This design was run with a modified .lib file in place of the original IHP SG13G2 PDK's. Gate delays, capacitances and power were changed (see the excerpt below), so these are not the results of the original IHP SG13G2. The PDK's .lef, .gds and wire RC files are unchanged.

$ cat config.mk
export PLATFORM = ihp-sg13g2
export DESIGN_NAME = vga_sync_decoder
export DESIGN_NICKNAME = d
export VERILOG_FILES = /design/src/rtl/vga_sync_decoder.sv
export SDC_FILE = /design/constraint.sdc
export NUM_CORES = 1
export LEC_CHECK = 0
export BUFFER_PORTS_ARGS = -buffer_cell sg13g2_buf_1
export CAP_MARGIN = 20
export CORE_MARGIN = 20
export CORE_UTILIZATION = 50
export CTS_BUF_LIST = sg13g2_buf_4
export DETAILED_ROUTE_END_ITERATION = 10
export LIB_FILES = /design/modified/sg13g2_stdcell_typ_1p20V_25C.lib
export PLACE_DENSITY_LB_ADDON = 0.05
export SLEW_MARGIN = 40
export SYNTH_ARGS = -nofsm -noshare
export SYNTH_HDL_FRONTEND = slang
export SYNTH_SLANG_ARGS = --single-unit
$ cat constraint.sdc
create_clock -name clk -period 3.2 [get_ports clk]
set_clock_uncertainty 0.05 [all_clocks]
set_input_delay 0.48 -clock clk [delete_from_list [all_inputs] [get_ports clk]]
set_output_delay 0.48 -clock clk [all_outputs]
set_load 0.05 [all_outputs]
$ cat src/rtl/vga_sync_decoder.sv
// Receive-side VGA decoder: synchronises HS/VS/RGB, measures line/frame timing, locks on and
// emits pixel coordinates and data. Define FRAME_CHKSUM_EN to add a per-frame RGB checksum.
module vga_sync_decoder #(
    parameter int unsigned CLK_PER_PIX = 4,
    parameter int unsigned H_TOTAL     = 800,
    parameter int unsigned H_START     = 144,
    parameter int unsigned H_ACTIVE    = 640,
    parameter int unsigned V_TOTAL     = 525,
    parameter int unsigned V_START     = 35,
    parameter int unsigned V_ACTIVE    = 480,
    parameter int unsigned TOL         = 2,
    parameter int unsigned LOCK_FRAMES = 2,
    parameter bit          SYNC_POL    = 1'b1
) (
    input  logic        clk,
    input  logic        reset,
    input  logic        hs_in,
    input  logic        vs_in,
    input  logic [11:0] rgb_in,
    output logic        locked,
    output logic        sync_err,
    output logic        frame_start,
    output logic        pixel_valid,
    output logic [9:0]  pixel_x,
    output logic [9:0]  pixel_y,
    output logic [11:0] pixel_rgb,
    output logic [12:0] h_period,
    output logic [12:0] h_pulse,
    output logic [10:0] v_lines
`ifdef FRAME_CHKSUM_EN
    ,
    output logic [15:0] frame_sum,
    output logic        sum_valid
`endif
);

    localparam int unsigned HNOM   = H_TOTAL * CLK_PER_PIX;
    localparam logic [12:0] HMIN   = 13'(HNOM - TOL);
    localparam logic [12:0] HMAX   = 13'(HNOM + TOL);
    localparam logic [12:0] HLOST  = 13'(2 * HNOM);
    localparam logic [12:0] HSTART = 13'(H_START * CLK_PER_PIX);
    localparam logic [12:0] HEND   = 13'((H_START + H_ACTIVE) * CLK_PER_PIX);
    localparam logic [12:0] CPP13  = 13'(CLK_PER_PIX);
    localparam logic [12:0] HMID   = 13'(CLK_PER_PIX / 2);
    localparam logic [10:0] VTOT   = 11'(V_TOTAL);
    localparam logic [10:0] VSTART = 11'(V_START);
    localparam logic [10:0] VEND   = 11'(V_START + V_ACTIVE);
    localparam logic [10:0] LMAX   = 11'(V_TOTAL + 2);
    localparam logic [3:0]  LOCKN  = 4'(LOCK_FRAMES);

    typedef enum logic [1:0] {StSearch, StMeasure, StLocked} state_e;

    state_e      state;
    logic [1:0]  hs_sync, vs_sync;
    logic [11:0] rgb_s1, rgb_s2;
    logic        hs_d, vs_d;
    logic [12:0] hcnt;
    logic [10:0] line;
    logic [3:0]  good_cnt;
    logic        frame_ok;

    logic        hs_n, vs_n, hs_rise, hs_fall, vs_rise;
    logic [12:0] hper, hoff;
    logic [10:0] lplus;
    logic        period_ok, hs_lost, frame_good, in_win, lock_lost;

    // Polarity-normalised syncs: 1 = pulse active
    assign hs_n       = hs_sync[1] ^ ~SYNC_POL;
    assign vs_n       = vs_sync[1] ^ ~SYNC_POL;
    assign hs_rise    = hs_n & ~hs_d;
    assign hs_fall    = ~hs_n & hs_d;
    assign vs_rise    = vs_n & ~vs_d;
    assign hper       = (hcnt == '1) ? hcnt : hcnt + 13'd1;
    assign lplus      = (line == '1) ? line : line + 11'd1;
    assign period_ok  = (hper >= HMIN) && (hper <= HMAX);
    assign hs_lost    = !hs_rise && (hcnt >= HLOST);
    assign frame_good = frame_ok && (!hs_rise || period_ok) && (lplus == VTOT);
    assign lock_lost  = hs_lost || (hs_rise && !period_ok) || (vs_rise && lplus != VTOT) ||
                        (line >= LMAX);
    assign hoff       = hcnt - HSTART;
    assign in_win     = (state == StLocked) && (hcnt >= HSTART) && (hcnt < HEND) &&
                        ((hoff % CPP13) == HMID) && (line >= VSTART) && (line < VEND);

    always_ff @(posedge clk) begin
        if (reset) begin
            state       <= StSearch;
            hs_sync     <= {2{~SYNC_POL}};
            vs_sync     <= {2{~SYNC_POL}};
            rgb_s1      <= '0;
            rgb_s2      <= '0;
            hs_d        <= 1'b0;
            vs_d        <= 1'b0;
            hcnt        <= '0;
            line        <= '0;
            good_cnt    <= '0;
            frame_ok    <= 1'b0;
            locked      <= 1'b0;
            sync_err    <= 1'b0;
            frame_start <= 1'b0;
            pixel_valid <= 1'b0;
            pixel_x     <= '0;
            pixel_y     <= '0;
            pixel_rgb   <= '0;
            h_period    <= '0;
            h_pulse     <= '0;
            v_lines     <= '0;
        end else begin
            hs_sync <= {hs_sync[0], hs_in};
            vs_sync <= {vs_sync[0], vs_in};
            rgb_s1  <= rgb_in;
            rgb_s2  <= rgb_s1;
            hs_d    <= hs_n;
            vs_d    <= vs_n;

            if (hs_rise) hcnt <= '0;
            else if (hcnt != '1) hcnt <= hcnt + 13'd1;

            // VS clear takes priority over a coincident HS increment
            if (vs_rise) line <= '0;
            else if (hs_rise && line != '1) line <= line + 11'd1;

            if (hs_rise) h_period <= hper;
            if (hs_fall) h_pulse <= hper;
            if (vs_rise) v_lines <= lplus;

            frame_start <= 1'b0;
            pixel_valid <= 1'b0;
            if (in_win) begin
                pixel_valid <= 1'b1;
                pixel_x     <= 10'(hoff / CPP13);
                pixel_y     <= 10'(line - VSTART);
                pixel_rgb   <= rgb_s2;
            end

            if (hs_rise && !period_ok) frame_ok <= 1'b0;

            unique case (state)
                StSearch: begin
                    if (vs_rise) begin
                        state    <= StMeasure;
                        good_cnt <= '0;
                        frame_ok <= 1'b1;
                    end
                end
                StMeasure: begin
                    if (hs_lost) begin
                        state <= StSearch;
                    end else if (vs_rise) begin
                        frame_ok <= 1'b1;
                        if (!frame_good) begin
                            good_cnt <= '0;
                        end else if (good_cnt + 4'd1 >= LOCKN) begin
                            state    <= StLocked;
                            locked   <= 1'b1;
                            good_cnt <= '0;
                        end else begin
                            good_cnt <= good_cnt + 4'd1;
                        end
                    end
                end
                StLocked: begin
                    if (lock_lost) begin
                        state    <= StSearch;
                        locked   <= 1'b0;
                        sync_err <= 1'b1;
                    end else if (vs_rise) begin
                        frame_start <= 1'b1;
                    end
                end
                default: begin
                    state  <= StSearch;
                    locked <= 1'b0;
                end
            endcase
        end
    end

`ifdef FRAME_CHKSUM_EN
    logic [15:0] acc;

    always_ff @(posedge clk) begin
        if (reset || state != StLocked) begin
            acc       <= '0;
            frame_sum <= '0;
            sum_valid <= 1'b0;
        end else begin
            sum_valid <= 1'b0;
            if (vs_rise) begin
                frame_sum <= acc;
                sum_valid <= 1'b1;
                acc       <= '0;
            end else if (pixel_valid) begin
                acc <= acc + 16'(pixel_rgb);
            end
        end
    end
`endif

endmodule

$ cat ihp-sg13g2_excerpts/config.mk
# From ihp-sg13g2/config.mk (excerpt)
# A value set with ?= is a default, which the design's own settings replace.
export DONT_USE_CELLS += \
sg13g2_lgcp_1 \
sg13g2_sighold \
sg13g2_slgcp_1 \
sg13g2_dfrbp_2
export IO_PLACER_V ?= Metal2
export IO_PLACER_H ?= Metal3
export MIN_ROUTING_LAYER    ?= Metal2
export MAX_ROUTING_LAYER    ?= Metal5
$ cat ihp-sg13g2_excerpts/tech.lef
# From ihp-sg13g2/lef/sg13g2_tech.lef (excerpt)
LAYER Metal2
  TYPE ROUTING ;
  DIRECTION VERTICAL ;
  PITCH 0.48 ;
  WIDTH 0.20 ;
END Metal2
LAYER Metal3
  TYPE ROUTING ;
  DIRECTION HORIZONTAL ;
  PITCH 0.42 ;
  WIDTH 0.20 ;
END Metal3
LAYER Metal4
  TYPE ROUTING ;
  DIRECTION VERTICAL ;
  PITCH 0.48 ;
  WIDTH 0.20 ;
END Metal4
LAYER Metal5
  TYPE ROUTING ;
  DIRECTION HORIZONTAL ;
  PITCH 0.42 ;
  WIDTH 0.20 ;
END Metal5
# From ihp-sg13g2/lef/sg13g2_stdcell.lef (excerpt)
SITE CoreSite
  CLASS CORE ;
  SIZE 0.48 BY 3.78 ;
END CoreSite
$ cat ihp-sg13g2_excerpts/setRC.tcl
# From ihp-sg13g2/setRC.tcl (excerpt)
# Resistance in kohm and capacitance in pF, per um of wire. Final timing uses extracted values instead.
set_layer_rc -layer Metal2 -resistance 2.53519E-03 -capacitance 1.69121E-04
set_layer_rc -layer Metal3 -resistance 1.54329E-03 -capacitance 1.82832E-04
set_layer_rc -layer Metal4 -resistance 6.31424E-04 -capacitance 1.66454E-04
set_layer_rc -layer Metal5 -resistance 6.84051E-04 -capacitance 8.57431E-05
set_wire_rc -signal -resistance 2.07259E-03 -capacitance 1.73072E-04
set_wire_rc -clock -resistance 2.48603E-03 -capacitance 1.44812E-04
$ cat ihp-sg13g2_excerpts/modified/cells.lib
/* modified .lib: these are not the original PDK's values */
/* Excerpt of the modified library that the flow read. Cells: for some kinds of gate, the type with
   the most instances after synthesis of the first run. It also covers part of the worst setup path
   after layout of the first run. Delay tables are given for some arcs of that path, cut to the rows
   and columns near its slews and loads. Of an arc's conditions, only those that set its delay on
   the path are kept. Further tables are examples, with their first few index points only. Other
   cells, attributes and tables are omitted. */
/* /design/modified/sg13g2_stdcell_typ_1p20V_25C.lib (modified) */
library (sg13g2_stdcell_typ_1p20V_25C) {
  delay_model : table_lookup;
  capacitive_load_unit (1,pf);
  leakage_power_unit : "1pW";
  time_unit : "1ns";
  voltage_unit : "1V";
  input_threshold_pct_fall : 50;
  input_threshold_pct_rise : 50;
  nom_voltage : 1.2;
  output_threshold_pct_fall : 50;
  output_threshold_pct_rise : 50;
  slew_lower_threshold_pct_fall : 20;
  slew_lower_threshold_pct_rise : 20;
  slew_upper_threshold_pct_fall : 80;
  slew_upper_threshold_pct_rise : 80;
  power_lut_template (POWER_7x7ds1) {
    variable_1 : input_transition_time;
    variable_2 : total_output_net_capacitance;
  }
  lu_table_template (TIMING_DELAY_7x7ds1) {
    variable_1 : input_net_transition;
    variable_2 : total_output_net_capacitance;
  }
  power_lut_template (passive_POWER_7x1ds1) {
    variable_1 : input_transition_time;
  }
  cell (sg13g2_a21oi_1) {
    area : 9.072;
    cell_leakage_power : 88.1473;
    pin (Y) {
      direction : "output";
      function : "!((A1*A2)+B1)";
      timing () {
        related_pin : "A1";
        timing_sense : negative_unate;
        timing_type : combinational;
        cell_rise (TIMING_DELAY_7x7ds1) {
          index_1 ("0.0186, 0.0966, 0.174");
          index_2 ("0.001, 0.0234");
          values ( \
            "0.0520703, 0.19836", \
            "0.0806391, 0.23439", \
            "0.0962776, 0.264682" \
          );
        }
      }
      internal_power () {
        related_pin : "B1";
        rise_power (POWER_7x7ds1) {
          index_1 ("0.0186, 0.0966, 0.174");
          index_2 ("0.001, 0.0234, 0.039");
          values ( \
            "0.00251345, 0.00301494, 0.00296867", \
            "0.00244683, 0.00273601, 0.00278984", \
            "0.00261942, 0.00265021, 0.0027169" \
          );
        }
      }
    }
    pin (A1) {
      direction : "input";
      capacitance : 0.0022303;
    }
    pin (A2) {
      direction : "input";
      capacitance : 0.00225662;
    }
    pin (B1) {
      direction : "input";
      capacitance : 0.00212993;
    }
  }
  cell (sg13g2_and2_1) {
    area : 9.072;
    cell_leakage_power : 75.6855;
    pin (X) {
      direction : "output";
      function : "(A*B)";
      timing () {
        related_pin : "A";
        timing_sense : positive_unate;
        timing_type : combinational;
        cell_rise (TIMING_DELAY_7x7ds1) {
          index_1 ("0.0186, 0.0966, 0.174");
          index_2 ("0.001, 0.0234");
          values ( \
            "0.0908276, 0.185062", \
            "0.134927, 0.230496", \
            "0.163867, 0.260567" \
          );
        }
      }
    }
    pin (A) {
      direction : "input";
      capacitance : 0.00284767;
    }
    pin (B) {
      direction : "input";
      capacitance : 0.00284045;
    }
  }
  cell (sg13g2_buf_1) {
    area : 7.2576;
    cell_leakage_power : 56.2617;
    pin (X) {
      direction : "output";
      function : "A";
      timing () {
        related_pin : "A";
        timing_sense : positive_unate;
        timing_type : combinational;
        cell_rise (TIMING_DELAY_7x7ds1) {
          index_1 ("0.0186, 0.0966");
          index_2 ("0.001, 0.0234, 0.039");
          values ( \
            "0.0810125, 0.187963, 0.258992", \
            "0.135248, 0.243242, 0.314386" \
          );
        }
      }
    }
    pin (A) {
      direction : "input";
      capacitance : 0.00185598;
    }
  }
  cell (sg13g2_dfrbpq_1) {
    area : 48.9888;
    cell_leakage_power : 449.254;
    pin (Q) {
      direction : "output";
      function : "IQ";
      timing () {
        related_pin : "CLK";
        timing_sense : non_unate;
        timing_type : rising_edge;
        cell_rise (TIMING_DELAY_7x7ds1) {
          index_1 ("0.0186, 0.0966, 0.174");
          index_2 ("0.0234, 0.039");
          values ( \
            "0.367783, 0.439688", \
            "0.431105, 0.503202", \
            "0.473515, 0.545594" \
          );
        }
      }
    }
    pin (CLK) {
      direction : "input";
      capacitance : 0.00279738;
      internal_power () {
        rise_power (passive_POWER_7x1ds1) {
          index_1 ("0.0186, 0.0966, 0.174");
          values ( \
            "0.00927931, 0.00895482, 0.008977" \
          );
        }
      }
    }
    pin (D) {
      direction : "input";
      capacitance : 0.00143382;
    }
    pin (RESET_B) {
      direction : "input";
      capacitance : 0.00513753;
    }
    ff (IQ,IQN) {
      clear : "RESET_B'";
      clocked_on : "CLK";
      next_state : "D";
    }
  }
  cell (sg13g2_inv_1) {
    area : 5.4432;
    cell_leakage_power : 49.7725;
    pin (Y) {
      direction : "output";
      function : "!(A)";
      timing () {
        related_pin : "A";
        timing_sense : negative_unate;
        timing_type : combinational;
        cell_rise (TIMING_DELAY_7x7ds1) {
          index_1 ("0.0186, 0.0966, 0.174");
          index_2 ("0.001, 0.0234, 0.039");
          values ( \
            "0.0261172, 0.107819, 0.162734", \
            "0.0505884, 0.161771, 0.218874", \
            "0.0628133, 0.204508, 0.268271" \
          );
        }
      }
    }
    pin (A) {
      direction : "input";
      capacitance : 0.00263805;
    }
  }
  cell (sg13g2_mux2_2) {
    area : 19.9584;
    cell_leakage_power : 225.783;
    pin (X) {
      direction : "output";
      function : "(!S*A0)+(S*A1)";
      timing () {
        related_pin : "S";
        timing_sense : positive_unate;
        timing_type : combinational;
        when : "(!A0 * A1)";
        cell_rise (TIMING_DELAY_7x7ds1) {
          index_1 ("0.174, 0.3294, 0.6408");
          index_2 ("0.001, 0.0468");
          values ( \
            "0.267319, 0.406807", \
            "0.335888, 0.481716", \
            "0.436513, 0.593906" \
          );
        }
      }
    }
    pin (A0) {
      direction : "input";
      capacitance : 0.0026612;
    }
    pin (A1) {
      direction : "input";
      capacitance : 0.00276026;
    }
    pin (S) {
      direction : "input";
      capacitance : 0.00484049;
    }
  }
  cell (sg13g2_nand2_1) {
    area : 7.2576;
    cell_leakage_power : 41.4353;
    pin (Y) {
      direction : "output";
      function : "!(A*B)";
      internal_power () {
        related_pin : "B";
        rise_power (POWER_7x7ds1) {
          index_1 ("0.0186, 0.0966");
          index_2 ("0.001, 0.0234");
          values ( \
            "0.00232096, 0.00249651", \
            "0.00213945, 0.00233454" \
          );
        }
      }
    }
    pin (A) {
      direction : "input";
      capacitance : 0.00210673;
    }
    pin (B) {
      direction : "input";
      capacitance : 0.00217403;
    }
  }
  cell (sg13g2_nand2_2) {
    area : 10.8864;
    pin (Y) {
      direction : "output";
      function : "!(A*B)";
      timing () {
        related_pin : "B";
        timing_sense : negative_unate;
        timing_type : combinational;
        cell_fall (TIMING_DELAY_7x7ds1) {
          index_1 ("0.174, 0.3294");
          index_2 ("0.001, 0.0468");
          values ( \
            "0.0947732, 0.270282", \
            "0.117167, 0.339691" \
          );
        }
      }
    }
    pin (A) {
      direction : "input";
      capacitance : 0.00408188;
    }
    pin (B) {
      direction : "input";
      capacitance : 0.00417058;
    }
  }
  cell (sg13g2_nand4_1) {
    area : 10.8864;
    pin (Y) {
      direction : "output";
      function : "!(A*B*C*D)";
      timing () {
        related_pin : "B";
        timing_sense : negative_unate;
        timing_type : combinational;
        cell_fall (TIMING_DELAY_7x7ds1) {
          index_1 ("0.0966, 0.174, 0.3294, 0.6408");
          index_2 ("0.0234, 0.039, 0.0648");
          values ( \
            "0.376842, 0.541573, 0.813767", \
            "0.417537, 0.58348, 0.85546", \
            "0.49155, 0.664419, 0.939545", \
            "0.614378, 0.807599, 1.10057" \
          );
        }
      }
    }
    pin (A) {
      direction : "input";
      capacitance : 0.00209585;
    }
    pin (B) {
      direction : "input";
      capacitance : 0.00219755;
    }
    pin (C) {
      direction : "input";
      capacitance : 0.00221122;
    }
    pin (D) {
      direction : "input";
      capacitance : 0.00218952;
    }
  }
  cell (sg13g2_nor2_1) {
    area : 7.2576;
    cell_leakage_power : 44.7787;
    pin (Y) {
      direction : "output";
      function : "!(A+B)";
    }
    pin (A) {
      direction : "input";
      capacitance : 0.0031319;
    }
    pin (B) {
      direction : "input";
      capacitance : 0.00300663;
    }
  }
  cell (sg13g2_nor2_2) {
    area : 10.8864;
    pin (Y) {
      direction : "output";
      function : "!(A+B)";
      timing () {
        related_pin : "B";
        timing_sense : negative_unate;
        timing_type : combinational;
        cell_fall (TIMING_DELAY_7x7ds1) {
          index_1 ("0.0186, 0.0966");
          index_2 ("0.001, 0.0234");
          values ( \
            "0.0367482, 0.0885553", \
            "0.0718579, 0.161913" \
          );
        }
      }
    }
    pin (A) {
      direction : "input";
      capacitance : 0.00597742;
    }
    pin (B) {
      direction : "input";
      capacitance : 0.00577245;
    }
  }
  cell (sg13g2_nor3_2) {
    area : 16.3296;
    pin (Y) {
      direction : "output";
      function : "!(A+B+C)";
      timing () {
        related_pin : "C";
        timing_sense : negative_unate;
        timing_type : combinational;
        cell_rise (TIMING_DELAY_7x7ds1) {
          index_1 ("0.0966, 0.174, 0.3294");
          index_2 ("0.001, 0.0468");
          values ( \
            "0.129321, 0.526081", \
            "0.155851, 0.583013", \
            "0.192302, 0.693423" \
          );
        }
      }
    }
    pin (A) {
      direction : "input";
      capacitance : 0.00593248;
    }
    pin (B) {
      direction : "input";
      capacitance : 0.00592435;
    }
    pin (C) {
      direction : "input";
      capacitance : 0.00573901;
    }
  }
  cell (sg13g2_nor4_2) {
    area : 21.7728;
    pin (Y) {
      direction : "output";
      function : "!(A+B+C+D)";
      timing () {
        related_pin : "B";
        timing_sense : negative_unate;
        timing_type : combinational;
        cell_rise (TIMING_DELAY_7x7ds1) {
          index_1 ("0.0966, 0.174");
          index_2 ("0.001, 0.0468");
          values ( \
            "0.245096, 0.758709", \
            "0.275808, 0.798204" \
          );
        }
      }
    }
    pin (A) {
      direction : "input";
      capacitance : 0.00593165;
    }
    pin (B) {
      direction : "input";
      capacitance : 0.00588867;
    }
    pin (C) {
      direction : "input";
      capacitance : 0.00584222;
    }
    pin (D) {
      direction : "input";
      capacitance : 0.00569999;
    }
  }
  cell (sg13g2_o21ai_1) {
    area : 9.072;
    cell_leakage_power : 63.32;
    pin (Y) {
      direction : "output";
      function : "!((A1+A2)*B1)";
      timing () {
        related_pin : "A1";
        timing_sense : negative_unate;
        timing_type : combinational;
        cell_rise (TIMING_DELAY_7x7ds1) {
          index_1 ("0.0186, 0.0966, 0.174");
          index_2 ("0.001, 0.0234");
          values ( \
            "0.0909044, 0.304133", \
            "0.129674, 0.348204", \
            "0.154882, 0.38592" \
          );
        }
      }
    }
    pin (A1) {
      direction : "input";
      capacitance : 0.00289953;
    }
    pin (A2) {
      direction : "input";
      capacitance : 0.00287292;
    }
    pin (B1) {
      direction : "input";
      capacitance : 0.00276028;
    }
  }
  cell (sg13g2_or4_1) {
    area : 14.5152;
    cell_leakage_power : 64.5367;
    pin (X) {
      direction : "output";
      function : "(A+B+C+D)";
      timing () {
        related_pin : "A";
        timing_sense : positive_unate;
        timing_type : combinational;
        cell_rise (TIMING_DELAY_7x7ds1) {
          index_1 ("0.0186, 0.0966, 0.174");
          index_2 ("0.001, 0.0234, 0.039");
          values ( \
            "0.079709, 0.161885, 0.214024", \
            "0.130543, 0.212539, 0.264695", \
            "0.165671, 0.249124, 0.30109" \
          );
        }
      }
    }
    pin (A) {
      direction : "input";
      capacitance : 0.0020444;
    }
    pin (B) {
      direction : "input";
      capacitance : 0.00197275;
    }
    pin (C) {
      direction : "input";
      capacitance : 0.00194687;
    }
    pin (D) {
      direction : "input";
      capacitance : 0.00188201;
    }
  }
  cell (sg13g2_tiehi) {
    area : 7.2576;
    cell_leakage_power : 38.3236;
    pin (L_HI) {
      direction : "output";
      function : "1";
    }
  }
  cell (sg13g2_xnor2_1) {
    area : 14.5152;
    cell_leakage_power : 97.3835;
    pin (Y) {
      direction : "output";
      function : "!(A^B)";
      timing () {
        related_pin : "A";
        timing_sense : non_unate;
        timing_type : combinational;
        cell_rise (TIMING_DELAY_7x7ds1) {
          index_1 ("0.0186, 0.0966, 0.174");
          index_2 ("0.001, 0.0234");
          values ( \
            "0.0886656, 0.303856", \
            "0.133559, 0.35629", \
            "0.161447, 0.401578" \
          );
        }
      }
    }
    pin (A) {
      direction : "input";
      capacitance : 0.00624019;
    }
    pin (B) {
      direction : "input";
      capacitance : 0.00564802;
    }
  }
}
(results with the modified .lib)
The excerpt's cells in the synthesized netlist of the first run
{"lib_cell": "dfrbpq_1", "n": 131, "total_area_um2": 6417.5}
{"lib_cell": "nand2_1", "n": 78, "total_area_um2": 566.1}
{"lib_cell": "a21oi_1", "n": 61, "total_area_um2": 553.4}
{"lib_cell": "nor2_1", "n": 56, "total_area_um2": 406.4}
{"lib_cell": "buf_1", "n": 26, "total_area_um2": 188.7}
{"lib_cell": "inv_1", "n": 26, "total_area_um2": 141.5}
{"lib_cell": "o21ai_1", "n": 16, "total_area_um2": 145.2}
{"lib_cell": "xnor2_1", "n": 15, "total_area_um2": 217.7}
{"lib_cell": "and2_1", "n": 10, "total_area_um2": 90.7}
{"lib_cell": "nand4_1", "n": 8, "total_area_um2": 87.1}
{"lib_cell": "nor2_2", "n": 6, "total_area_um2": 65.3}
{"lib_cell": "or4_1", "n": 5, "total_area_um2": 72.6}
{"lib_cell": "mux2_2", "n": 2, "total_area_um2": 39.9}
{"lib_cell": "nor4_2", "n": 1, "total_area_um2": 21.8}
{"lib_cell": "nor3_2", "n": 1, "total_area_um2": 16.3}
{"lib_cell": "nand2_2", "n": 1, "total_area_um2": 10.9}
{"lib_cell": "tiehi", "n": 1, "total_area_um2": 7.3}
{"lib_cell": "types not in the excerpt (20)", "n": 186, "total_area_um2": 2242.3}
{"lib_cell": "all cells", "n": 630, "total_area_um2": 11290.7}

Slew, load and delay along the final worst setup path of the first run
With extracted wires. A load is pins plus wire; the timer also models wire resistance, so a delay can differ from the table's value at that load.
{"block": "layout_path_start", "path_type": "reg-to-reg", "launch_clock_arrival_ns": 0.6864}
{"lib_cell": "dfrbpq_1", "pins": "CLK->Q", "edge_in_out": "rise->rise", "input_wire_delay_ns": 0.0000, "in_slew_ns": 0.0638, "output_load_pF": 0.0321, "cell_delay_ns": 0.4444, "t_out_ns": 1.1308}
{"lib_cell": "nand4_1", "pins": "B->Y", "edge_in_out": "rise->fall", "input_wire_delay_ns": 0.0002, "in_slew_ns": 0.2249, "output_load_pF": 0.0329, "cell_delay_ns": 0.5437, "t_out_ns": 1.6747}
{"lib_cell": "nor2_2", "pins": "A->Y", "edge_in_out": "fall->rise", "input_wire_delay_ns": 0.0007, "in_slew_ns": 0.5194, "output_load_pF": 0.0293, "cell_delay_ns": 0.4780, "t_out_ns": 2.1533}
{"lib_cell": "mux2_2", "pins": "S->X", "edge_in_out": "rise->rise", "input_wire_delay_ns": 0.0003, "in_slew_ns": 0.3678, "output_load_pF": 0.0077, "cell_delay_ns": 0.3699, "t_out_ns": 2.5235}
{"lib_cell": "nor2_2", "pins": "B->Y", "edge_in_out": "rise->fall", "input_wire_delay_ns": 0.0001, "in_slew_ns": 0.0822, "output_load_pF": 0.0228, "cell_delay_ns": 0.1459, "t_out_ns": 2.6695}
{"lib_cell": "nor4_2", "pins": "B->Y", "edge_in_out": "fall->rise", "input_wire_delay_ns": 0.0003, "in_slew_ns": 0.1450, "output_load_pF": 0.0121, "cell_delay_ns": 0.3906, "t_out_ns": 3.0604}
{"lib_cell": "nand2_2", "pins": "B->Y", "edge_in_out": "rise->fall", "input_wire_delay_ns": 0.0001, "in_slew_ns": 0.3105, "output_load_pF": 0.0132, "cell_delay_ns": 0.1722, "t_out_ns": 3.2327}
{"lib_cell": "nor3_2", "pins": "C->Y", "edge_in_out": "fall->rise", "input_wire_delay_ns": 0.0002, "in_slew_ns": 0.1102, "output_load_pF": 0.0020, "cell_delay_ns": 0.1432, "t_out_ns": 3.3762}
{"block": "layout_capture", "arrival_ns": 3.3762, "required_ns": 3.5903, "path_slack_ns": 0.2141}

(results with the modified .lib)
==> metrics.md, run 1 <==
| Metric | Value |
|---|---|
| Synth warn | 1 |
| Failing checks | max-fanout violations |
| Vias in the first global route | 4815 |
| Setup crit start | hcnt[1] |
| Root Buffer | buf_4 |
| Drt via density | 5.258 |
| Max Cap Viol | 0 |
| Pre-CTS WS | 369.8 ps |
| N_taps | 0 |
| CP startpoint kind | register |
| Worst-skew pair later-pin latency | 690 ps |
| Worst-Margin Slew | 621.7 ps |
| Layout cell share with drive strength beyond 1 | 7.230% |
| Sequential fraction of the synthesis area | 56.84% |
| Post-route clock period utilization | 93.31% |
| First-pass detailed-route iteration total | 4 |
| Most used cell, CP | nor2_2 |
| Die Wd | 190.3 um |
| Setup TNS | 0 ps |
| Area of the die | 0.03620 mm2 |
| RD Place Congestion | 0.5287 |
| RSZ-0062 raised after global routing | no |
| CP max FO | 7 |
| Post-synth cell types | 37 |
| CP cell instances | nand4_1, nor2_2, mux2_2, nor2_2, nor4_2, nand2_2, nor3_2 |
| Chip Height | 190.3 um |
| PD cells | 217.8 mW/mm2 |
| Critical Path Max Stage Delay | 540 ps |
| WL Metal2 | 11.43 mm |
| HPWL Detailed | 15.61 mm |
| Top_reg_cell synth | dfrbpq_1 |
| Max clock buf depth | 3 |
| Synth Cell Area | 0.01129 mm2 |
| CTS Buf Count | 49 |
| Max-fanout violation count | 1 |
| H-tree depth | 5 |
| Reg-to-reg startpoint | hcnt[1] |
| CP max stage cell | nand4_1 |
| # DRC | 0 |
| CTS tree | built |
| Max Slew Vio Count | 0 |
| Peak VDD IR | 2047 uV |
| Initial antenna violation count | 0 |
| WHS Path Cells | 2 |
| Clock-pin slew on the worst setup and hold paths | 60 ps |
| CP Data Required Time | 3590 ps |
| Critical path depth | 7 |
| CP delay by family, top | simple AND/OR/NAND/NOR gates |
| CP Capture Type | register |
| Drt wl/cell | 22.26 um |
| GRT overflow | 0 |
| Layout Utilization | 60.50% |
| Worst R2R Path Depth | 7 |
| Synth Register Bits | 131 |
| Pleak | 397.7 nW |
| Post-Syn Instances | 630 |
| Worst Path Buf+Inv | 0 |
| Setup ws final | 214.1 ps |
| Row count | 39 |
| Worst Setup Path Type | reg -> reg |
| # IOs | 89 |
| Post-route ant nets | 0 |
| DRT Wirelength | 20.01 mm |
| Metal3 wire len | 8.274 mm |
| Postcts setup bufs | 0 |
| Clk sinks | 131 |
| Pwr Total | 2.909 mW |
| Worst min path class | in -> reg |
| Metal4 WL | 309 um |
| Highest clock rate | 0.3349 GHz |
| Slew HR | 75.21% |
| Avg Inst Size Synth | 17.92 um2 |
| Initial Utilization | 51.14% |
| GR Util All Layers | 7.496% |
| Nets@finish | 914 |
| Tmin final | 2986 ps |
| Worst hold start | reset |
| Max layer used | Metal4 |
| Final Hold Fails | 0 |
| Core area | 0.02208 mm2 |
| Setup violators final | 0 |
| Status | finished, violations left |
| Ant. Diodes | 0 |
| Initial DRC count | 227 |
| PortBufs | 88 |
| Vias | 4727 |
| Largest net degree at the start of global routing | 17 |
| Critical Path AT | 3380 ps |
| First-pass GRT wire length | 31.37 mm |
| FILL cells | 1195 |
| Area delta synth->final | 18.30% |
repair_timing:
action / 4_1_cts / 5_1_grt
gates resized for setup: 0 / 0
endpoints found under the hold margin: 6 / 8
hold buffers: 6 / 8
setup endpoints to repair: 0 / 0
routing by layer:
layer | GRT usage, % | vias to the layer above
Metal5 | 0 | -
Metal4 | 0.08658 | 0
Metal3 | 11.10 | 50
Metal2 | 19.83 | 2086
Metal1 | - | 2591
cell families (layout without fill, tap and decap cells):
kind of cell,Yosys count,after routing,synth area share (%)
AO/OA/AOI/OAI,98,98,8.530
flip-flops,131,131,56.84
AND/OR/NAND/NOR,284,284,22.05
XOR/XNOR,25,25,3.214
buffers and inverters,87,226,8.630
other,1,131,0.06428
multiplexers,4,4,0.6749
layout by cell type, fill, tap and decap left out, types with 5 or more instances in the layout:
cell | synthesis | routed
buf_1 | 26 | 134
dfrbpq_1 | 131 | 131
tiehi | 1 | 131
nand2_1 | 78 | 78
a21oi_1 | 61 | 61
nor2_1 | 56 | 56
buf_4 | 8 | 52
nor2b_1 | 38 | 38
inv_1 | 26 | 26
nor3_1 | 24 | 24
nand2b_1 | 18 | 18
o21ai_1 | 16 | 16
xnor2_1 | 15 | 15
dlygate4sd3_1 | 0 | 14
nand3_1 | 11 | 11
and2_1 | 10 | 10
xor2_1 | 10 | 10
nor4_1 | 9 | 9
a22oi_1 | 9 | 9
nand4_1 | 8 | 8
a221oi_1 | 8 | 8
nor2_2 | 6 | 6
or4_1 | 5 | 5
final timing paths:
path / endpoint / slack, ps
setup reg to reg: frame_start / 210
setup / recovery: frame_start / 210
hold reg to reg: pixel_rgb[8] / 400
hold / removal: hs_d / 150
sequential cells by signal (all words and copies together) (netlist names):
signal	flops
pixel_valid	1
rgb_s1	12
rgb_s2	12
hcnt	13
line	11
frame_start	1
hs_sync	2
vs_sync	2
vs_d	1
state	2
h_period	13
v_lines	11
locked	1
sync_err	1
pixel_x	10
good_cnt	1
h_pulse	13
pixel_y	10
hs_d	1
frame_ok	1
pixel_rgb	12
metrics by stage:
stage	cell area, um2	instances	hold slack [ps]
2_1_floorplan	12230	760	361.5
3_5_place_dp	12370	833	377.1
3_3_place_gp	12370	833	370.3
6_report	13360	899	149.5
4_1_cts	13230	891	0.6644
5_1_grt	13360	899	125.9
Yosys cell counts, drive strengths merged, types with 5 or more instances:
library cell,number,area (um2)
or4,5,72.58
nor4,10,119.8
nor2b,40,370.1
nor3,25,234.1
nand2b,18,163.3
buf,61,832.8
a21oi,61,553.4
and2,10,90.72
nor2,62,471.7
nand2,79,577.0
a221oi,8,116.1
o21ai,16,145.2
a22oi,9,97.64
xor2,10,145.2
xnor2,15,217.7
nand4,8,87.09
dfrbpq,131,6418
nand3,11,99.79
inv,26,141.5
layout make-up:
cell class | count | area, um2 | share of cell area [%]
inverters | 26 | 141.5 | 1.059
clock buffers | 52 | 754.8 | 5.651
multi-input cells | 411 | 3892 | 29.14
flip-flops and latches | 131 | 6418 | 48.04
repair buffers | 148 | 1201 | 8.992
tie cells | 131 | 950.7 | 7.118
power by group:
part / switching (mW) / internal (mW)
combinational: 0.0697 / 0.0358
sequential: 0.00892 / 1.87
clock: 0.403 / 0.519
total: 0.481 / 2.43
Power figures use the tool's default switching activity.
==> inputs of run 2 (changes only) <==
--- a/config.mk
+++ b/config.mk
@@ -13,6 +13,7 @@
 export DETAILED_ROUTE_END_ITERATION = 10
 export LIB_FILES = /design/modified/sg13g2_stdcell_typ_1p20V_25C.lib
 export PLACE_DENSITY_LB_ADDON = 0.05
+export SETUP_SLACK_MARGIN = 0.3
 export SLEW_MARGIN = 40
 export SYNTH_ARGS = -nofsm -noshare
 export SYNTH_HDL_FRONTEND = slang
(results with the modified .lib)
==> run 2 against run 1 <==
Net effect:
- the run still ends with max-fanout violations unresolved
- die area unchanged
- sequential power barely moved
- core utilization up 0.37 points
- critical path depth is 1 higher
- total power is essentially flat
- flip-flop and latch count did not move
- sequential share of layout area shrank 0.29 points
- largest power group unchanged
==> metrics.md, run 2 (synthesis results as in run 1) <==
| Metric | Value |
|---|---|
| # DRC | 0 (unchanged) |
| Area of the die | 0.03620 mm2 (unchanged) |
| CP max stage cell | nor4_2 |
| CP cell instances | buf_1, nand4_1, or4_1, nand3_1, a21oi_1, nor4_2, nand2_2, nor3_2 |
| PD cells | 216.3 mW/mm2 (-0.70%) |
| Drt via density | 5.273 (+0.28%) |
| PortBufs | 88 (unchanged) |
| Largest regs | h_period (13), h_pulse (13), hcnt (13) |
| Critical Path AT | 3120 ps (-260 ps) |
| CP Capture Type | register |
| Largest net degree at the start of global routing | 17 (unchanged) |
| Setup TNS | 0 ps (unchanged) |
| Commonest non-fill, non-tap cell in the layout | buf_1 |
| Row count | 39 (unchanged) |
| Die Wd | 190.3 um (unchanged) |
| Worst Setup Path Type | reg -> reg |
| Worst-skew pair later-pin latency | 680 ps (about the same) |
| H-tree depth | 5 (unchanged) |
| Failing checks | max-fanout violations |
| Post-route clock period utilization | 85.65% (-7.7 points) |
| CP Data Required Time | 3580 ps (about the same) |
| RSZ-0062 raised after global routing | yes |
| CP startpoint kind | register |
| Setup ws final | 459.2 ps (+245.1 ps) |
| Pre-CTS WS | 369.8 ps (unchanged) |
| First-pass GRT wire length | 31.37 mm (unchanged) |
| Clk sinks | 131 (unchanged) |
| Max Slew Vio Count | 0 (unchanged) |
| First-pass detailed-route iteration total | 4 (unchanged) |
| Initial DRC count | 227 (unchanged) |
| Peak VDD IR | 2047 uV (about the same) |
| GR Util All Layers | 7.496% (unchanged) |
| Status | finished, violations left |
| Tmin final | 2741 ps (-245.1 ps) |
| CP max FO | 8 (+1) |
| Chip Height | 190.3 um (unchanged) |
| Clock-pin slew on the worst setup and hold paths | 60 ps (about the same) |
| Root Buffer | buf_4 |
| CP delay by family, top | simple AND/OR/NAND/NOR gates |
| Drt wl/cell | 22.29 um (+0.14%) |
| RD Place Congestion | 0.5287 (unchanged) |
| CTS Buf Count | 49 (unchanged) |
| Core area | 0.02208 mm2 (unchanged) |
| Max-fanout violation count | 1 (unchanged) |
| Max clock buf depth | 3 (unchanged) |
| DRT Wirelength | 20.19 mm (+0.92%) |
| Worst min path class | in -> reg |
| Post-route ant nets | 0 (unchanged) |
| HPWL Detailed | 15.61 mm (unchanged) |
| Pleak | 394.1 nW (-0.89%) |
| GRT overflow | 0 (unchanged) |
| Max Cap Viol | 0 (unchanged) |
| Layout Utilization | 60.87% (+0.37 points) |
| Ant. Diodes | 0 (unchanged) |
| Vias | 4777 (+1.1%) |
| Setup violators final | 0 (unchanged) |
| Vias in the first global route | 4815 (unchanged) |
| Most frequent cells in the layout | buf_1 (138), dfrbpq_1 (131), tiehi (131), nand2_1 (78), a21oi_1 (61) |
| Area delta synth->final | 19.03% |
| Initial antenna violation count | 0 (unchanged) |
| CTS tree | built |
| Initial Utilization | 51.14% (unchanged) |
| Worst-Margin Slew | 601.1 ps (-20.51 ps) |
| Final Hold Fails | 0 (unchanged) |
| N_taps | 0 (unchanged) |
| Highest clock rate | 0.3649 GHz (+8.9%) |
| Slew HR | 76.02% (+0.82 points) |
| Nets@finish | 921 (+0.77%) |
| Critical Path Max Stage Delay | 440 ps (-100 ps) |
| Worst Path Buf+Inv | 1 (+1) |
| Layout cell share with drive strength beyond 1 | 7.837% (+0.61 points) |
| # IOs | 89 (unchanged) |
-- run 2: power breakdown --
group	total (mW)	switching, mW	internal, mW
logic	0.105	0.0695	0.0358
registers	1.88	0.00897	1.87
clock network	0.919	0.400	0.519
total	2.91	0.479	2.43
-- run 2: cell type report --
class | count | area, um2
flip-flops and latches | 131 | 6418
inverters | 26 | 141.5
multi-input cells | 411 | 3917
fillers | 1195 | 8638
repair buffers | 155 | 1257
tie cells | 131 | 950.7
clock buffers | 52 | 754.8
-- run 2: final timing paths --
check	start	end	slack, ps	cells past startpoint
max	hcnt[8]	frame_start	460	8
min	reset	hs_d	160	2
max reg2reg	hcnt[8]	frame_start	460	8
min reg2reg	rgb_s2[8]	pixel_rgb[8]	400	2
-- run 2: routing by layer --
metal / share of wire [%] / routed length, um / GRT usage (%)
Metal4: 2.0 / 394 / 0.08658
Metal5: 0.0099 / 2 / 0
Metal2: 57 / 11500 / 19.83
Metal3: 41 / 8295 / 11.10
-- run 2: stage by stage --
stage | cell area [um2] | hold WS (ps) | cells | total power, mW
after floorplan | 12230 | 361.5 | 760 | 1.989
after global placement | 12370 | 370.3 | 833 | 2.007
after detailed placement | 12370 | 377.1 | 833 | 2.009
after CTS | 13230 | 0.6644 | 891 | 2.921
after global routing | 13440 | 125.9 | 906 | 3.019
final | 13440 | 159.5 | 906 | 2.906
-- run 2: timing repair --
item	CTS	global route
setup buffers	0	7
endpoints found under the setup margin	0	22
hold buffers	6	8
gates resized for setup	0	5
endpoints found under the hold margin	6	8
==> inputs of run 3 (changes only) <==
--- a/config.mk
+++ b/config.mk
@@ -12,6 +12,7 @@
 export CTS_BUF_LIST = sg13g2_buf_4
 export DETAILED_ROUTE_END_ITERATION = 10
 export LIB_FILES = /design/modified/sg13g2_stdcell_typ_1p20V_25C.lib
+export MAX_ROUTING_LAYER = Metal4
 export PLACE_DENSITY_LB_ADDON = 0.05
 export SETUP_SLACK_MARGIN = 0.3
 export SLEW_MARGIN = 40
(results with the modified .lib)
==> run 3 against run 2 <==
Net effect:
- the run still ends with max-fanout violations unresolved
- critical path depth shrank 1
- first-iteration DRC count shrank 12%
- sequential power is essentially flat
- global-route usage grew 2.9 points
- via count shrank 0.13%
==> metrics.md, run 3 (synthesis results as in run 1) <==
| Metric | Value |
|---|---|
| Status | finished, violations left |
| Failing checks | max-fanout violations |
| Most frequent cells in the layout | buf_1 (138), dfrbpq_1 (131), tiehi (131), nand2_1 (78), a21oi_1 (61) |
| Initial antenna violation count | 0 (unchanged) |
| Clock group share of total power | 31.6% (about the same) |
| Max clock buf depth | 3 (unchanged) |
| Row count | 39 (unchanged) |
| CP Capture Type | register |
| Clock-pin slew on the worst setup and hold paths | 60 ps (about the same) |
| First-pass detailed-route iteration total | 4 (unchanged) |
| Area delta synth->final | 19.03% (unchanged) |
| Largest net degree at the start of global routing | 17 (unchanged) |
| Highest clock rate | 0.3677 GHz (+0.77%) |
| PD cells | 216.3 mW/mm2 (about the same) |
| Layout cell share with drive strength beyond 1 | 7.837% (unchanged) |
| Worst Setup Path Type | reg -> reg |
| Worst hold start | reset |
| WHS Path Cells | 2 (unchanged) |
| Pleak | 394.1 nW (unchanged) |
| RSZ-0062 raised after global routing | yes |
| Max Cap Viol | 0 (unchanged) |
| Root Buffer | buf_4 |
| Multi-input gate area in the final layout | 0.003917 mm2 (unchanged) |
| First-pass GRT wire length | 31.40 mm (about the same) |
| FF+latch area | 0.006418 mm2 (unchanged) |
| Setup crit start | hcnt[4] |
| Vias | 4771 (-0.13%) |
| CP startpoint kind | register |
| Worst-Margin Slew | 587.1 ps (-14.04 ps) |
| Area of the die | 0.03620 mm2 (unchanged) |
| # DRC | 0 (unchanged) |
| Critical Path AT | 3100 ps (-20 ps) |
| Register share of total power | 64.8% (about the same) |
| Initial Utilization | 51.14% (unchanged) |
| Clk sinks | 131 (unchanged) |
| HPWL Detailed | 15.61 mm (unchanged) |
| Max Slew Vio Count | 0 (unchanged) |
| Setup violators final | 0 (unchanged) |
| Largest regs | h_period (13), h_pulse (13), hcnt (13) |
| CTS tree | built |
| RD Place Congestion | 0.6573 (+24%) |
| N_taps | 0 (unchanged) |
| Hold worst-path end | hs_d |
| R2R Path End | frame_start |
| Setup TNS | 0 ps (unchanged) |
| Drt via density | 5.266 (-0.13%) |
| Reg-to-reg startpoint | hcnt[4] |
| Die Wd | 190.3 um (unchanged) |
| Worst-skew pair later-pin latency | 680 ps (about the same) |
| DRT Wirelength | 20.23 mm (+0.16%) |
| Post-route ant nets | 0 (unchanged) |
| FILL cells | 1195 (unchanged) |
| Ant. Diodes | 0 (unchanged) |
| Chip Height | 190.3 um (unchanged) |
| CP Data Required Time | 3580 ps (about the same) |
| CP max FO | 7 (-1) |
| Hold Worst Slack | 150.8 ps (-8.677 ps) |
| GRT overflow | 0 (unchanged) |
| Power share of the combinational group | 3.6% (about the same) |
| # IOs | 89 (unchanged) |
| Slew HR | 76.58% (+0.56 points) |
| Nets@finish | 921 (unchanged) |
| R2R Setup Slk | 480 ps (+20 ps) |
| Net Sw Frac | 16.47% (about the same) |
| Worst min path class | in -> reg |
| Drt wl/cell | 22.32 um (+0.16%) |
| H-tree depth | 5 (unchanged) |
| Vias in the first global route | 4853 (+0.79%) |
| Tmin final | 2720 ps (-20.97 ps) |
| Final Hold Fails | 0 (unchanged) |
| PortBufs | 88 (unchanged) |
| Layout Utilization | 60.87% (unchanged) |
| Commonest non-fill, non-tap cell in the layout | buf_1 |
| Post-route clock period utilization | 84.99% (-0.66 points) |
| Peak VDD IR | 2029 uV (-0.87%) |
| GR Util All Layers | 10.39% (+2.9 points) |
| Initial DRC count | 199 (-12%) |
| CTS Buf Count | 49 (unchanged) |
| Core area | 0.02208 mm2 (unchanged) |
| Pint | 2.427 mW (about the same) |
| Worst R2R Path Depth | 7 (-1) |
| Max-fanout violation count | 1 (unchanged) |
| Switching pwr | 0.4787 mW (about the same) |
run 3: cell counts in the layout (fill, tap and decap cells not counted):
Identical to the previous run, type by type.
run 3: power by group through the flow:
stage	Clock [mW]	Combinational [mW]	Sequential, mW
2_1_floorplan	0	0.0668	1.92
3_3_place_gp	0	0.0930	1.91
3_5_place_dp	0	0.0944	1.91
4_1_cts	0.941	0.0986	1.88
5_1_grt	1.02	0.118	1.88
6_report	0.919	0.105	1.88
run 3: layout make-up:
cell class,instances,area share (%)
flip-flops and latches,131,47.75
multi-input cells,411,29.15
repair buffers,155,9.356
tie cells,131,7.074
clock buffers,52,5.616
inverters,26,1.053
run 3: worst max-delay path, cell delays in order, from the launching register on:
cell and delay [ps]:
dfrbpq_1 440, nand4_1 440, nor2_2 350, mux2_2 330
nor2_2 140, nor4_2 400, nand2_2 180, nor3_2 140
run 3: routing by layer:
metal | routed length (um) | track usage [%] | vias up | part of all wire (%)
Metal1 | - | - | 2597 | -
Metal2 | 11550 | 19.75 | 2104 | 57
Metal3 | 8266 | 11.11 | 70 | 41
Metal4 | 404 | 0.08658 | 0 | 2.0
Metal5 | 0 | - | - | 0
run 3: what timing repair did:
action / 4_1_cts / 5_1_grt
hold endpoints to repair: 6 / 8
setup buffers: 0 / 7
resized for setup: 0 / 5
setup endpoints to repair: 0 / 23
hold buffers: 6 / 8
run 3: worst max path at each step:
stage / to / depth (start not counted) / slack, ps
floorplan: pixel_x[6] / 12 / 860
global placement: locked / 7 / 540
detailed placement: frame_start / 7 / 370
CTS: frame_start / 7 / 310
global route: locked / 8 / 260
finish: frame_start / 7 / 480
run 3: stage by stage:
| stage | cell area (um2) | std cells | power (mW) | setup slack (ps) |
|---|---|---|---|---|
| after global placement | 12370 | 833 | 2.007 | 537.9 |
| after floorplan | 12230 | 760 | 1.989 | 859.7 |
| final | 13440 | 906 | 2.906 | 480.2 |
| after detailed placement | 12370 | 833 | 2.009 | 369.8 |
| after CTS | 13230 | 891 | 2.921 | 309.4 |
| after global routing | 13440 | 906 | 3.018 | 260.9 |
